**src/rtl/bitop_pipe.sv**
```systemverilog
// Two-stage pipelined bitwise operator with op-select, running XOR accumulator,
// Hamming-distance mode, valid/ready handshakes and a saturating delivery counter.
module bitop_pipe #(
  parameter int WIDTH = 8,
  parameter int CNT_W = 16
) (
  input  logic             clk,
  input  logic             rst_n,
  input  logic             in_valid,
  output logic             in_ready,
  input  logic [WIDTH-1:0] a,
  input  logic [WIDTH-1:0] b,
  input  logic [2:0]       op,
  output logic             out_valid,
  input  logic             out_ready,
  output logic [WIDTH-1:0] out_data,
  output logic             out_err,
  output logic [CNT_W-1:0] count
);

  typedef enum logic [2:0] {
    OP_XOR     = 3'b000,
    OP_AND     = 3'b001,
    OP_OR      = 3'b010,
    OP_XNOR    = 3'b011,
    OP_ACC_XOR = 3'b100,
    OP_ACC_CLR = 3'b101,
    OP_HAM     = 3'b110,
    OP_RSVD    = 3'b111
  } op_e;

  logic             s1_valid;
  logic [WIDTH-1:0] s1_a;
  logic [WIDTH-1:0] s1_b;
  op_e              s1_op;
  logic [WIDTH-1:0] acc;
  logic [WIDTH-1:0] acc_next;
  logic [WIDTH-1:0] diff;
  logic [WIDTH-1:0] ham;
  logic [WIDTH-1:0] res_data;
  logic             res_err;
  logic             accept;
  logic             deliver;
  logic             s1_adv;

  // S1 may move into S2 whenever S2 is empty or is being drained this cycle.
  assign deliver  = out_valid && out_ready;
  assign s1_adv   = s1_valid && (!out_valid || out_ready);
  assign in_ready = rst_n && (!s1_valid || s1_adv);
  assign accept   = in_valid && in_ready;
  assign diff     = s1_a ^ s1_b;

  always_comb begin
    ham = '0;
    for (int i = 0; i < WIDTH; i++) begin
      ham = ham + WIDTH'(diff[i]);
    end
  end

  // acc_next is only committed on the S1->S2 transfer, so stalls never re-apply it.
  always_comb begin
    res_data = '0;
    res_err  = 1'b0;
    acc_next = acc;
    case (s1_op)
      OP_XOR:     res_data = diff;
      OP_AND:     res_data = s1_a & s1_b;
      OP_OR:      res_data = s1_a | s1_b;
      OP_XNOR:    res_data = ~diff;
      OP_ACC_XOR: begin
        acc_next = acc ^ diff;
        res_data = acc_next;
      end
      OP_ACC_CLR: begin
        acc_next = '0;
        res_data = '0;
      end
      OP_HAM:     res_data = ham;
      OP_RSVD:    res_err  = 1'b1;
    endcase
  end

  always_ff @(posedge clk or negedge rst_n) begin
    if (!rst_n) begin
      s1_valid <= 1'b0;
      s1_a     <= '0;
      s1_b     <= '0;
      s1_op    <= OP_XOR;
    end else if (accept) begin
      s1_valid <= 1'b1;
      s1_a     <= a;
      s1_b     <= b;
      s1_op    <= op_e'(op);
    end else if (s1_adv) begin
      s1_valid <= 1'b0;
    end
  end

  always_ff @(posedge clk or negedge rst_n) begin
    if (!rst_n) begin
      out_valid <= 1'b0;
      out_data  <= '0;
      out_err   <= 1'b0;
      acc       <= '0;
      count     <= '0;
    end else begin
      if (s1_adv) begin
        out_valid <= 1'b1;
        out_data  <= res_data;
        out_err   <= res_err;
        acc       <= acc_next;
      end else if (deliver) begin
        out_valid <= 1'b0;
      end
      if (deliver && (count != {CNT_W{1'b1}})) begin
        count <= count + CNT_W'(1);
      end
    end
  end

endmodule

```
**config.mk**
```make
export PLATFORM = ihp-sg13g2
export DESIGN_NAME = bitop_pipe
export DESIGN_NICKNAME = d
export VERILOG_FILES = /design/src/rtl/bitop_pipe.sv
export SDC_FILE = /design/constraint.sdc
export NUM_CORES = 1
export LEC_CHECK = 0
export ABC_AREA = 1
export ABC_CLOCK_PERIOD_IN_PS = 4260
export BUFFER_PORTS_ARGS = -buffer_cell sg13g2_buf_4
export CORE_MARGIN = 20
export CORE_UTILIZATION = 57
export DETAILED_ROUTE_END_ITERATION = 16
export HOLD_SLACK_MARGIN = 0.15
export PLACE_DENSITY = 0.82
export SYNTH_ARGS = -nofsm -noshare
export SYNTH_HDL_FRONTEND = slang
export SYNTH_SLANG_ARGS = --single-unit
```
**constraint.sdc**
```tcl
create_clock -name clk -period 4.26 [get_ports clk]
set_clock_uncertainty 0.2 [all_clocks]
set_input_delay 0.639 -clock clk [delete_from_list [all_inputs] [get_ports clk]]
set_output_delay 0.639 -clock clk [all_outputs]
set_load 0.01 [all_outputs]
```
## After elaboration in Yosys (flattened, before gate mapping)

Index checks and enable logic that the tools add are counted.

| word-level totals | value |
|---|---|
| word-level logic and storage cells | 51 |
| output and inout port bits | 27 |
| bits in registers | 54 |

| cells by class | value |
|---|---|
| add/sub/neg operators | 8 |
| reduce and logical (&&, ||, !) cells | 14 |
| bitwise gates (word level) | 5 |
| muxes and demuxes | 7 |
| equality and inequality tests | 8 |

Operators by type and width:

| operator | count |
|---|---|
| case mux 8 bit (6 select lines) | 1 |
| adder 16 x 1 -> 16 bit (second input constant) | 1 |
| != test 16 bit (second input constant) | 1 |
| case mux 8 bit (2 select lines) | 1 |
| XOR 8 bit | 2 |
| == test 3 bit (second input constant) | 4 |
| adder 7 x 1 -> 8 bit | 1 |
| bitwise AND 8 bit | 1 |
| inverter 8 bit | 1 |
| bitwise OR 8 bit | 1 |
| adder 6 x 1 -> 7 bit | 1 |
| adder 5 x 1 -> 6 bit | 1 |
| == test 3 x 2 -> 1 bit (second input constant) | 2 |
| nonzero test 2 bit | 3 |
| adder 4 x 1 -> 5 bit | 1 |
| logical AND 1 bit | 5 |
| two-way mux 1 bit | 5 |
| adder 3 x 1 -> 4 bit | 1 |
| adder 2 x 1 -> 3 bit | 1 |
| == test 3 x 1 -> 1 bit (second input constant) | 1 |
| logical NOT 3 bit | 1 |
| adder 1 x 1 -> 2 bit | 1 |
| logical NOT 1 bit | 2 |
| logical OR 1 bit | 2 |
| AND reduction 2 bit | 1 |

## Longest topological paths before layout

Gate-level depths: netlist of the first run.

| logic depth | value |
|---|---|
| word-level depth | 9 |
| gate-level depth with buffers | 18 |

## Worst setup path after synthesis of the first run

OpenSTA, ideal clock, no wires.

| path | value |
|---|---|
| kind | input port to flip-flop |
| start | input port out_ready |
| end | register s1_a[0] |
| arrival | 1.466 ns |
| stages | 7 |
| setup slack | 2.472 ns |
| buffers on the path | 2 |
| setup time | 0.122 ns |
| path through | inv_1 nand3_1 and2_1 nand2_1 buf_1 buf_1 mux2_1 |

| on the way | value |
|---|---|
| word-level cells in the longest chain between the ends | 5 |

RTL lines:

| item | RTL line | text |
|---|---|---|
| from (decl) | 15 | `input logic out_ready,` |
| logical OR 1 bit | 48 | `assign s1_adv = s1_valid && (!out_valid \|\| out_ready);` |
| logical AND 1 bit | 48 |  |
| logical OR 1 bit | 49 | `assign in_ready = rst_n && (!s1_valid \|\| s1_adv);` |
| logical AND 1 bit | 49 |  |
| via in_ready | 10 | `output logic in_ready,` |
| logical AND 1 bit | 50 | `assign accept = in_valid && in_ready;` |
| to (signal assigned) | 86 | `s1_a <= '0;` |
| to (signal assigned) | 91 | `s1_a <= a;` |
| to (decl) | 33 | `logic [WIDTH-1:0] s1_a;` |

The timed path passes the listed nets, and every way through them passes these cells.
A chain may end at the register's enable or synchronous reset.

## Worst setup path after layout of the first run

| path | value |
|---|---|
| start | register s1_b[6] |
| end | register out_data[3] |

| on the way | value |
|---|---|
| word-level cells in the longest chain between the ends | 4 |

RTL lines:

| item | RTL line | text |
|---|---|---|
| from (decl) | 34 | `logic [WIDTH-1:0] s1_b;` |
| from (signal assigned) | 87 | `s1_b <= '0;` |
| from (signal assigned) | 92 | `s1_b <= b;` |
| XOR 8 bit | 51 | `assign diff = s1_a ^ s1_b;` |
| adder 6 x 1 -> 7 bit | 56 | `ham = ham + WIDTH'(diff[i]);` |
| adder 7 x 1 -> 8 bit | 56 |  |
| case mux 8 bit (6 select lines) | 65 | `case (s1_op)` |
| to (signal assigned) | 109 | `out_data <= res_data;` |
| to (decl) | 16 | `output logic [WIDTH-1:0] out_data,` |

No other way between the ends.

==> results of run 1 <==
-- area by class of cell --
type	count	area (um^2)	area share [%]
multi-input cells	232	2341	35.07
flip-flops and latches	54	2645	39.64
clock inverters	2	10.89	0.1631
inverters	37	208.7	3.127
clock buffers	9	130.6	1.958
repair buffers	94	1337	20.04
-- sequential cells by signal, indices dropped and copies added (netlist names) --
name and count:
out_err 1, s1_valid 1, s1_a 8, out_data 8, s1_op 3, out_valid 1
s1_b 8, count 16, acc 8
-- stage by stage --
| stage | cells | area [um^2] | utilization [%] |
|---|---|---|---|
| finish | 428 | 6673 | 77.01 |
| global route | 428 | 6673 | 77.01 |
| CTS | 428 | 6673 | 77.01 |
| detailed placement | 384 | 5993 | 69.16 |
| global placement | 384 | 5993 | 69.16 |
| floorplan | 328 | 5238 | - |
-- power breakdown --
group,internal (mW),switching [mW]
Combinational,0.281,0.241
Sequential,0.839,0.0554
Clock,0.0794,0.110
-- logic make-up after synthesis --
family	count (synthesis)
mux	12
simple gates	134
compound gates	63
buf+inv	42
flops	54
xor+xnor	23
-- worst min-delay path by stage --
| stage | from | end | slack, ps |
|---|---|---|---|
| 2_1_floorplan | acc[1] | acc[1] | 80 |
| 3_3_place_gp | count[13] | count[13] | 80 |
| 3_5_place_dp | count[13] | count[13] | 90 |
| 4_1_cts | count[4] | count[5] | 150 |
| 5_1_grt | out_data[5] | out_data[5] | 160 |
| 6_report | out_data[5] | out_data[5] | 140 |
-- timing repair --
item / CTS / global route
setup buffers: 0 / 0
hold buffers: 33 / 0
endpoints found under the hold margin: 33 / 0
-- worst max-delay path, stage by stage (launching register included) --
cell	delay, ps
dfrbpq_1	190
dlygate4sd3_1	370
inv_1	50
nand2_2	50
nand2_2	80
inv_1	70
nand3_1	130
nand3_1	100
nand3_1	160
a21oi_1	150
xor2_1	130
nor2_2	110
nand3_1	100
a22oi_1	90
-- cell usage in the layout, fill, tap and decap left out, types with 6 or more instances in the layout --
master	count
buf_1	12
dlygate4sd3_1	33
xnor2_1	13
nand3_1	25
a21oi_1	21
a22oi_1	6
nor3_1	8
nand2_2	16
xor2_1	10
mux2_1	12
nor2_1	18
dfrbpq_1	54
buf_4	58
inv_1	35
o21ai_1	29
nand2_1	43
-- metal layers --
metal,wire length [um],vias up
Metal4,164,0
Metal5,0,-
Metal3,4567,35
Metal1,-,1325
Metal2,5150,1161
==> results.md, run 1 <==
* Xor/xnor share of the synthesized area at roughly 6.4%
* Site Rows at 24
* Top-area cell type share of the netlist area at approximately half
* Layout-stage area growth over the synthesis result at 27.40%
* FMAX at approximately 470 MHz
* Max-fanout violation count at 0
* First-pass GRT wire length at approximately 16 mm
* Post-synthesis net count at about 350
* DR vias at between 2k and 3k
* Status: completed
* Max IR drop VDD at between 3 and 4 mV
* Critical Path End Type: flop
* Worst setup margin at around 2200 ps
* Largest net degree at the start of global routing at 9
* Initial antenna violation count at 0
* CORE AREA at roughly 8700 um^2
* # DRC at 0
* Clk buf depth at 2
* Actual slew at the worst max-slew pin at between 500 and 600 ps
* GRT overflow at 0
* Leak pwr at 181.3 nW
* Slew margin rel. at about four fifths
* Die area at about 18000 um^2
* Vias in the first global route at ~2.6k
* Largest family of logic cells by synthesized area: simple AND/OR/NAND/NOR gates
* WP data arrival at between 2000 and 2500 ps
* Die Wd at about 140 um
* GR Util Metal2 at between 10% and 20%
* IO Port Bufs at 49
* Worst r2r src: s1_b[6]
* Most frequent cell after synthesis: dfrbpq_1
* Setup crit start kind: flop
* Top cells by area, synth: dfrbpq_1 51%, nand2_1 6.0%, o21ai_1 5.0%
* Crit path max fanout at 4
* Power, Total at between 1.5 and 2 mW
* Layout cell share with drive strength beyond 1 at between 20% and 30%
* Unrepaired setup endpoints after global routing: no
* DRT antenna net count at 0
* CTS resizes at 0
* CP Data Required Time at approximately 4200 ps
* Worst R2R Setup Slack at approximately 2200 ps
* Max-cap viol count at 0
* Hold Fails Final Rpt at 0
* Mapped Cells at between 300 and 400
* Hold Slack at 141.4 ps
* Filler cell count at 353
* Tap cell count at 0
* Hold Crit Depth at 2
* Avg WL per Cell at 23.09 um
* Synth area leader: dfrbpq_1
* Synthesized area per cell at 15.97 um^2
* Final HPWL DP at roughly 7.3 mm
* CTS Sinks at 54
* Die Ht at 135.9 um
* Metal4 Use GR at 0%
* End point of the critical path: out_data[3]
* CTS tree: built
* Yosys cell types at 28
* Most crowded layer after global routing: Metal2
* Start point of the critical path: s1_b[6]
* Grt Metal3 use at around 12%
* DRT Pass-1 Iters at 4
* Placer Congestion at 0.5090
* Post-synthesis simple-gate area fraction at 22.45%
* Tcrit/Tclk final at between 40% and 50%
* Max-slew violations at 0
* Ys Warns at 1
* Setup violators final at 0
* Final nets at between 400 and 500
* Via/cell ratio at 5.890
* Htree depth at 3
* Post-synthesis mux area share at under 10%
* Total routed wirelength at about 9.9 mm
* Initial Util at roughly 60%
* Kind of critical path: flop to flop
* Synthesized area at ~5200 um^2
* Compound-Gate Fraction of Synth Area at between 10% and 20%
* Top_reg_cell synth: dfrbpq_1
* Critical R2R Capture: out_data[3]
* I/O pins at 50
* Reg clk slew, reported paths at approximately 60 ps
* Worst R2R Path Depth at 13
* Total Routing Usage GR at between 7 and 8%
* Latest clock arrival within the worst-skew pair at 240 ps
* ANT cells at 0
* Flip-flop and latch count after synthesis at 54
* Root buf cell: buf_4
* Starting DRT DRC Count at 96
* Crit path time final at between 2000 and 2500 ps
* Seq/Total Area, Yosys at roughly 51%
* Power per cell area at 240.7 nW/um^2
* Most frequent cells after synthesis: 54 x dfrbpq_1, 43 x nand2_1, 33 x inv_1
* Number of buffers created by CTS at 9
* DP Worst Slack at roughly 2200 ps
* Setup_tns at 0 ps
* Hold Crit Class: flop to flop
No activity file was read; power rests on OpenSTA's default activity.
==> run 2, diff against run 1 <==
Settings changed: ABC_AREA 1 to 0, ABC_CLOCK_PERIOD_IN_PS 4260 to 2000, PLACE_DENSITY 0.82 to 0.81.
Clock period 4.26 ns to 2 ns, I/O delays scaled along.
==> results.md, run 2 <==
* Status: completed
* DRT antenna net count at 0 (unchanged)
* CTS Sinks at 54 (unchanged)
* Max-cap viol count at 0 (unchanged)
* Post-synthesis net count at 366 (+4.3%)
* CP Data Required Time at 1910 ps (-2270 ps)
* Final nets at 503 (+12%)
* Tcrit/Tclk final at 96.65%
* CORE AREA at 9390 um^2 (+8.4%)
* Latest clock arrival within the worst-skew pair at 230 ps (about the same)
* Routed wl Metal4 at 675 um (+310%)
* Seq/Total Area, Yosys at 46.79% (-3.7 points)
* Crit path max fanout at 5 (+1)
* Hold Startpoint: count[13]
* Total Routing Usage GR at 8.672% (+0.95 points)
* Worst R2R Setup Slack at 90 ps (-2060 ps)
* Clk buf depth at 2 (unchanged)
* Hold Fails Final Rpt at 0 (unchanged)
* DP Worst Slack at -22.97 ps (-2239 ps)
* CP max stage delay at 350 ps (-20 ps)
* I/O pins at 50 (unchanged)
* Start point of the critical path: out_ready
* First-pass GRT wire length at 19.35 mm (+23%)
* Flip-flop and latch count after synthesis at 54 (unchanged)
* Reg clk slew, reported paths at 50 ps (about the same)
* End point of the critical path: count[11]
* Most frequent cells in the layout: 59 x buf_4, 54 x dfrbpq_1, 50 x nand2_1
* DR vias at 3061 (+21%)
* Dpl cell area at 6496 um^2 (+8.4%)
* Leak pwr at 181.6 nW (+0.16%)
* Mapped Cells at 343 (+4.6%)
* Unrepaired setup endpoints after global routing: no
* Initial Util at 60.21% (-0.24 points)
* Die area at 19490 um^2 (+5.6%)
* Max-fanout violation count at 0 (unchanged)
* Top Metal Used: Metal5
* Die Ht at 139.6 um (+2.7%)
* Critical R2R Capture: out_data[2]
* Synthesized area per cell at 16.48 um^2 (+3.2%)
* Max FFs per register at 16 (unchanged)
* Ys Warns at 1 (unchanged)
* Via/cell ratio at 6.377 (+8.3%)
* Power per cell area at 525.8 nW/um^2 (+120%)
* Kind of critical path: input port to flop
* Setup violators final at 0 (unchanged)
* Initial antenna violation count at 0 (unchanged)
* Commonest non-fill, non-tap cell in the layout: buf_4
* FMAX at roughly 520 MHz
* Top cells by area, synth: dfrbpq_1 47%, mux2_1 7.7%, xnor2_1 6.7%
* Setup_tns at 0 ps (unchanged)
* Placer Congestion at 0.4988 (-2.0%)
* Largest net degree at the start of global routing at 9 (unchanged)
* Actual slew at the worst max-slew pin at 366.4 ps (-149.1 ps)
* Starting DRT DRC Count at 222 (+130%)
* Number of buffers created by CTS at 9 (unchanged)
* Most frequent cells after synthesis: 54 x dfrbpq_1, 50 x nand2_1, 39 x o21ai_1
* Vias in the first global route at 3001 (+15%)
* # DRC at 0 (unchanged)
* Top-area cell type share of the netlist area at 46.79% (-3.7 points)
* Post-route cell area at 7513 um^2 (+13%)
* Worst r2r src: s1_a[0]
* Max IR drop VDD at 6.792 mV (+120%)
* Die Wd at 139.6 um (+2.7%)
* Slew margin rel. at 85.39% (+5.9 points)
* Most frequent cell after synthesis: dfrbpq_1
* Final HPWL DP at 8.534 mm (+17%)
* CTS tree: built
* Layout cell share with drive strength beyond 1 at 14.58% (-6.9 points)
* Avg WL per Cell at 25.99 um (+13%)
* Filler cell count at 364 (+3.1%)
* Metal2 Wirelength at 6.593 mm (+28%)
* Crit path time final at ~1900 ps
* Critical Path End Type: flop
* Max-slew violations at 0 (unchanged)
* Metal3 WL post-DR at 5.200 mm (+14%)
* Site Rows at 25 (+4.2%)
* Setup crit start kind: input port
* Worst R2R Path Depth at 10 (-3)
* DRT Pass-1 Iters at 4 (unchanged)
* Largest Register: count
* Top_reg_cell synth: dfrbpq_1
* ANT cells at 0 (unchanged)
* Slowest-stage cell, CP: dlygate4sd3_1
* Total routed wirelength at 12.47 mm (+26%)
* Critical Path, Cell by Cell: dlygate4sd3_1 > buf_4 > nand2_1 > nor3_1 > and4_1 > inv_1 > nor3_1 > nand2_1 > xnor2_1
* Worst setup margin at 67.05 ps (-2084 ps)
* Synthesized area at 5654 um^2 (+7.9%)
* GRT overflow at 0 (unchanged)
* Hold Crit Class: flop to flop
* Htree depth at 3 (unchanged)
* Layout-stage area growth over the synthesis result at 32.89%
* WP data arrival at 1850 ps (-170 ps)
* Yosys cell types at 29 (+3.6%)
* Root buf cell: buf_4
* IO Port Bufs at 49 (unchanged)
* Synth area leader: dfrbpq_1
* Tap cell count at 0 (unchanged)
## run 2: changes by cell type after synthesis, moves of 5 or more
cell,delta
a21oi_1,-9
and2_1,+6
inv_1,-25
mux2_1,+12
mux2_2,+5
nand2_1,+7
nand2_2,-15
nand2b_1,+9
nand3_1,-8
nor2_1,+13
nor2b_2,-5
o21ai_1,+10
xnor2_1,+13
## run 2: kinds of logic (layout without fill, tap and decap cells)
group                  Yosys count  in the layout  share of synthesized area, %
AND/OR/NAND/NOR                146            146                         21.86
XOR/XNOR                        39             39                         10.01
buffers and inverters           17            154                         2.054
multiplexers                    29             29                         9.467
flip-flops                      54             54                         46.79
AO/OA/AOI/OAI                   58             58                         9.819
## run 2: worst min-delay path by stage
stage / end / slack, ps / cells past startpoint
after floorplan: acc[1] / 80 / 2
after global placement: out_err / 80 / 2
after detailed placement: count[9] / 90 / 1
after CTS: count[3] / 150 / 2
after global routing: count[13] / 160 / 1
final: count[13] / 150 / 1
## run 2: layer usage
layer / vias up / track usage, %
Metal3: 126 / 12.87
Metal1: 1504 / -
Metal5: - / 0
Metal2: 1429 / 22.92
Metal4: 2 / 0.1918
## run 2: cell type report
class,count,area [um^2],share of cell area (%)
Multi-Input combinational cell,272,2892,38.49
Clock inverter,2,10.89,0.1449
Inverter,8,43.55,0.5796
Clock buffer,9,130.6,1.739
Sequential cell,54,2645,35.21
Timing Repair Buffer,135,1791,23.83
## run 2: through the flow
step / utilization, % / hold WS, ps / instances / total power [mW]
after floorplan: - / 75.67 / 343 / 2.805
after global placement: 69.18 / 76.31 / 411 / 3.209
after detailed placement: 69.18 / 87.18 / 411 / 3.260
after CTS: 79.30 / 151.3 / 472 / 3.865
after global routing: 80.02 / 161.3 / 480 / 4.137
final: 80.02 / 146.8 / 480 / 3.950
## run 2: repair_timing
item | in CTS | in global routing
cloned | 0 | 0
setup buffers | 1 | 8
pin swaps | 2 | 3
setup endpoints to repair | 3 | 3
resized for setup | 0 | 0
hold buffers | 49 | 0
endpoints found under the hold margin | 49 | 0
## run 2: report_power, final
group	internal [mW]	total, mW	switching, mW
Combinational	0.838	1.56	0.725
Clock	0.169	0.399	0.230
Sequential	1.82	1.99	0.164
## run 2: worst max-delay path: cells and delay by family
family / cells / cell delay, ps
simple gates: 5 / 920
buf+inv: 3 / 500
xor+xnor: 1 / 120
==> run 3, diff against run 2 <==
Settings changed: BUFFER_PORTS_ARGS -buffer_cell sg13g2_buf_4 to default, DONT_BUFFER_PORTS from default to 1, PLACE_DENSITY 0.81 to 0.75.
==> results.md, run 3 (same netlist as run 2, synthesis figures left out) <==
* Reg clk slew, reported paths at 50 ps (about the same)
* WP data arrival at 1870 ps (+20 ps)
* DP Worst Slack at -52.48 ps (-29.51 ps)
* Placed insts at 351 (-15%)
* Delay-heaviest family, CP: simple AND/OR/NAND/NOR gates
* Max FFs per register at 16 (unchanged)
* Status: complete, but fails checks
* CTS tree: built
* Tcrit/Tclk final at 97.81% (+1.2 points)
* CTS Sinks at 54 (unchanged)
* Setup violators final at 0 (unchanged)
* Site Rows at 25 (unchanged)
* Root buf cell: buf_4
* GRT overflow at 0 (unchanged)
* Kind of critical path: input port to flop
* First-pass GRT wire length at 16.73 mm (-14%)
* Post-route cell area at 6643 um^2 (-12%)
* Worst setup margin at 43.89 ps (-23.16 ps)
* Crit path time final at 1956 ps (+23.16 ps)
* DR vias at 2670 (-13%)
* Die Ht at 139.6 um (unchanged)
* Setup_tns at 0 ps (unchanged)
* CORE AREA at 9390 um^2 (unchanged)
* Power, Total at 3.647 mW (-7.7%)
* Layout cell share with drive strength beyond 1 at 5.569% (-9.0 points)
* Clk buf depth at 2 (unchanged)
* Power per cell area at 549.0 nW/um^2 (+4.4%)
* Starting DRT DRC Count at 145 (-35%)
* Final HPWL DP at 7.397 mm (-13%)
* Critical Path End Type: flop
* Hold Slack at 154.1 ps (+7.289 ps)
* ANT cells at 0 (unchanged)
* Die Wd at 139.6 um (unchanged)
* Leak pwr at 217.3 nW (+20%)
* Die area at 19490 um^2 (unchanged)
* Actual slew at the worst max-slew pin at 299.3 ps (-67.11 ps)
* # DRC at 0 (unchanged)
* Placer Congestion at 0.5089 (+2.0%)
* Htree depth at 3 (unchanged)
* Critical Path Most Common Cell: nor3_1
* Initial antenna violation count at 0 (unchanged)
* DRT antenna net count at 0 (unchanged)
* Max-fanout violation count at 1 (+1)
* CP Data Required Time at 1910 ps (about the same)
* Crit path buf inv count at 2 (-1)
* I/O pins at 50 (unchanged)
* Hold Fails Final Rpt at 0 (unchanged)
* DRT Pass-1 Iters at 4 (unchanged)
* Avg WL per Cell at 26.35 um (+1.4%)
* Critical Path, Cell by Cell: dlygate4sd3_1 > nand2_1 > nor3_1 > and4_1 > inv_1 > nor3_1 > nand3_1 > xnor2_1
* Layout-stage area growth over the synthesis result at 17.49%
* Most frequent cells in the layout: 53 x dfrbpq_1, 50 x nand2_1, 42 x dlygate4sd3_1
* Tap cell count at 0 (unchanged)
* Total Routing Usage GR at 7.540% (-1.1 points)
* Setup crit start kind: input port
* Crit path max fanout at 5 (unchanged)
* Dpl cell area at 5706 um^2 (-12%)
* Total routed wirelength at 10.88 mm (-13%)
* Finished Core Util at 70.74% (-9.3 points)
* Vias in the first global route at 2654 (-12%)
* Commonest non-fill, non-tap cell in the layout: dfrbpq_1
* Latest clock arrival within the worst-skew pair at 240 ps (about the same)
* Largest net degree at the start of global routing at 56 (+47)
* Hold Crit Class: flop to flop
* Via/cell ratio at 6.465 (+1.4%)
* IO Port Bufs at 0 (-100%)
* Slew margin rel. at 88.07% (+2.7 points)
* Slowest-stage cell, CP: dlygate4sd3_1
* Initial Util at 60.21% (unchanged)
* Layout Cells excl Fill at 413 (-14%)
* Final nets at 436 (-13%)
* Max IR drop VDD at 3.912 mV (-42%)
* FMAX at 511.2 MHz (-1.2%)
* Max-cap viol count at 0 (unchanged)
* Max-slew violations at 0 (unchanged)
* Number of buffers created by CTS at 9 (unchanged)
* Failing checks: max-fanout violations
* Largest Register: count
* CP max stage delay at 380 ps (+30 ps)
run 3: cell count changes in the layout (fill, tap and decap cells not counted), sizes merged:
cell	previous run	this run
dlygate4sd3	49	42
buf	95	35
run 3: report_power, final:
| part | switching [mW] | internal, mW | total (mW) |
|---|---|---|---|
| clock | 0.228 | 0.169 | 0.397 |
| sequential | 0.205 | 1.83 | 2.03 |
| combinational | 0.598 | 0.620 | 1.22 |
| total | 1.03 | 2.62 | 3.65 |
run 3: cell type report:
type / count / area [um^2]
clock inverter: 2 / 10.89
multi-input combinational: 272 / 2892
timing repair buffer: 68 / 918.1
clock buffer: 9 / 130.6
fill: 422 / 2747
inverter: 8 / 43.55
sequential: 54 / 2647
run 3: what timing repair did:
| action | in CTS | in global routing |
|---|---|---|
| gates resized for setup | 0 | 1 |
| pin swaps | 1 | 3 |
| endpoints found under the setup margin | 3 | 3 |
| hold endpoints to repair | 94 | 54 |
| hold buffers | 41 | 2 |
| setup buffers | 2 | 6 |
run 3: path summary, 6_finish.rpt:
kind	slack, ps	endpoint	start	cells past startpoint
min	150	count[3]	count[3]	1
max in group asynchronous	1010	out_data[2]	rst_n	2
min in group asynchronous	560	count[12]	rst_n	2
max	40	count[12]	out_ready	8
max reg2reg	170	out_data[3]	s1_b[1]	10
min reg2reg	150	count[3]	count[3]	1
run 3: routing by layer:
layer   vias to the layer above  wire [um]  global-route usage (%)
Metal1                     1369          -                       -
Metal2                     1233       5542                   18.94
Metal3                       66       4836                   11.88
Metal4                        2        480                  0.2398
Metal5                        -         23                       0
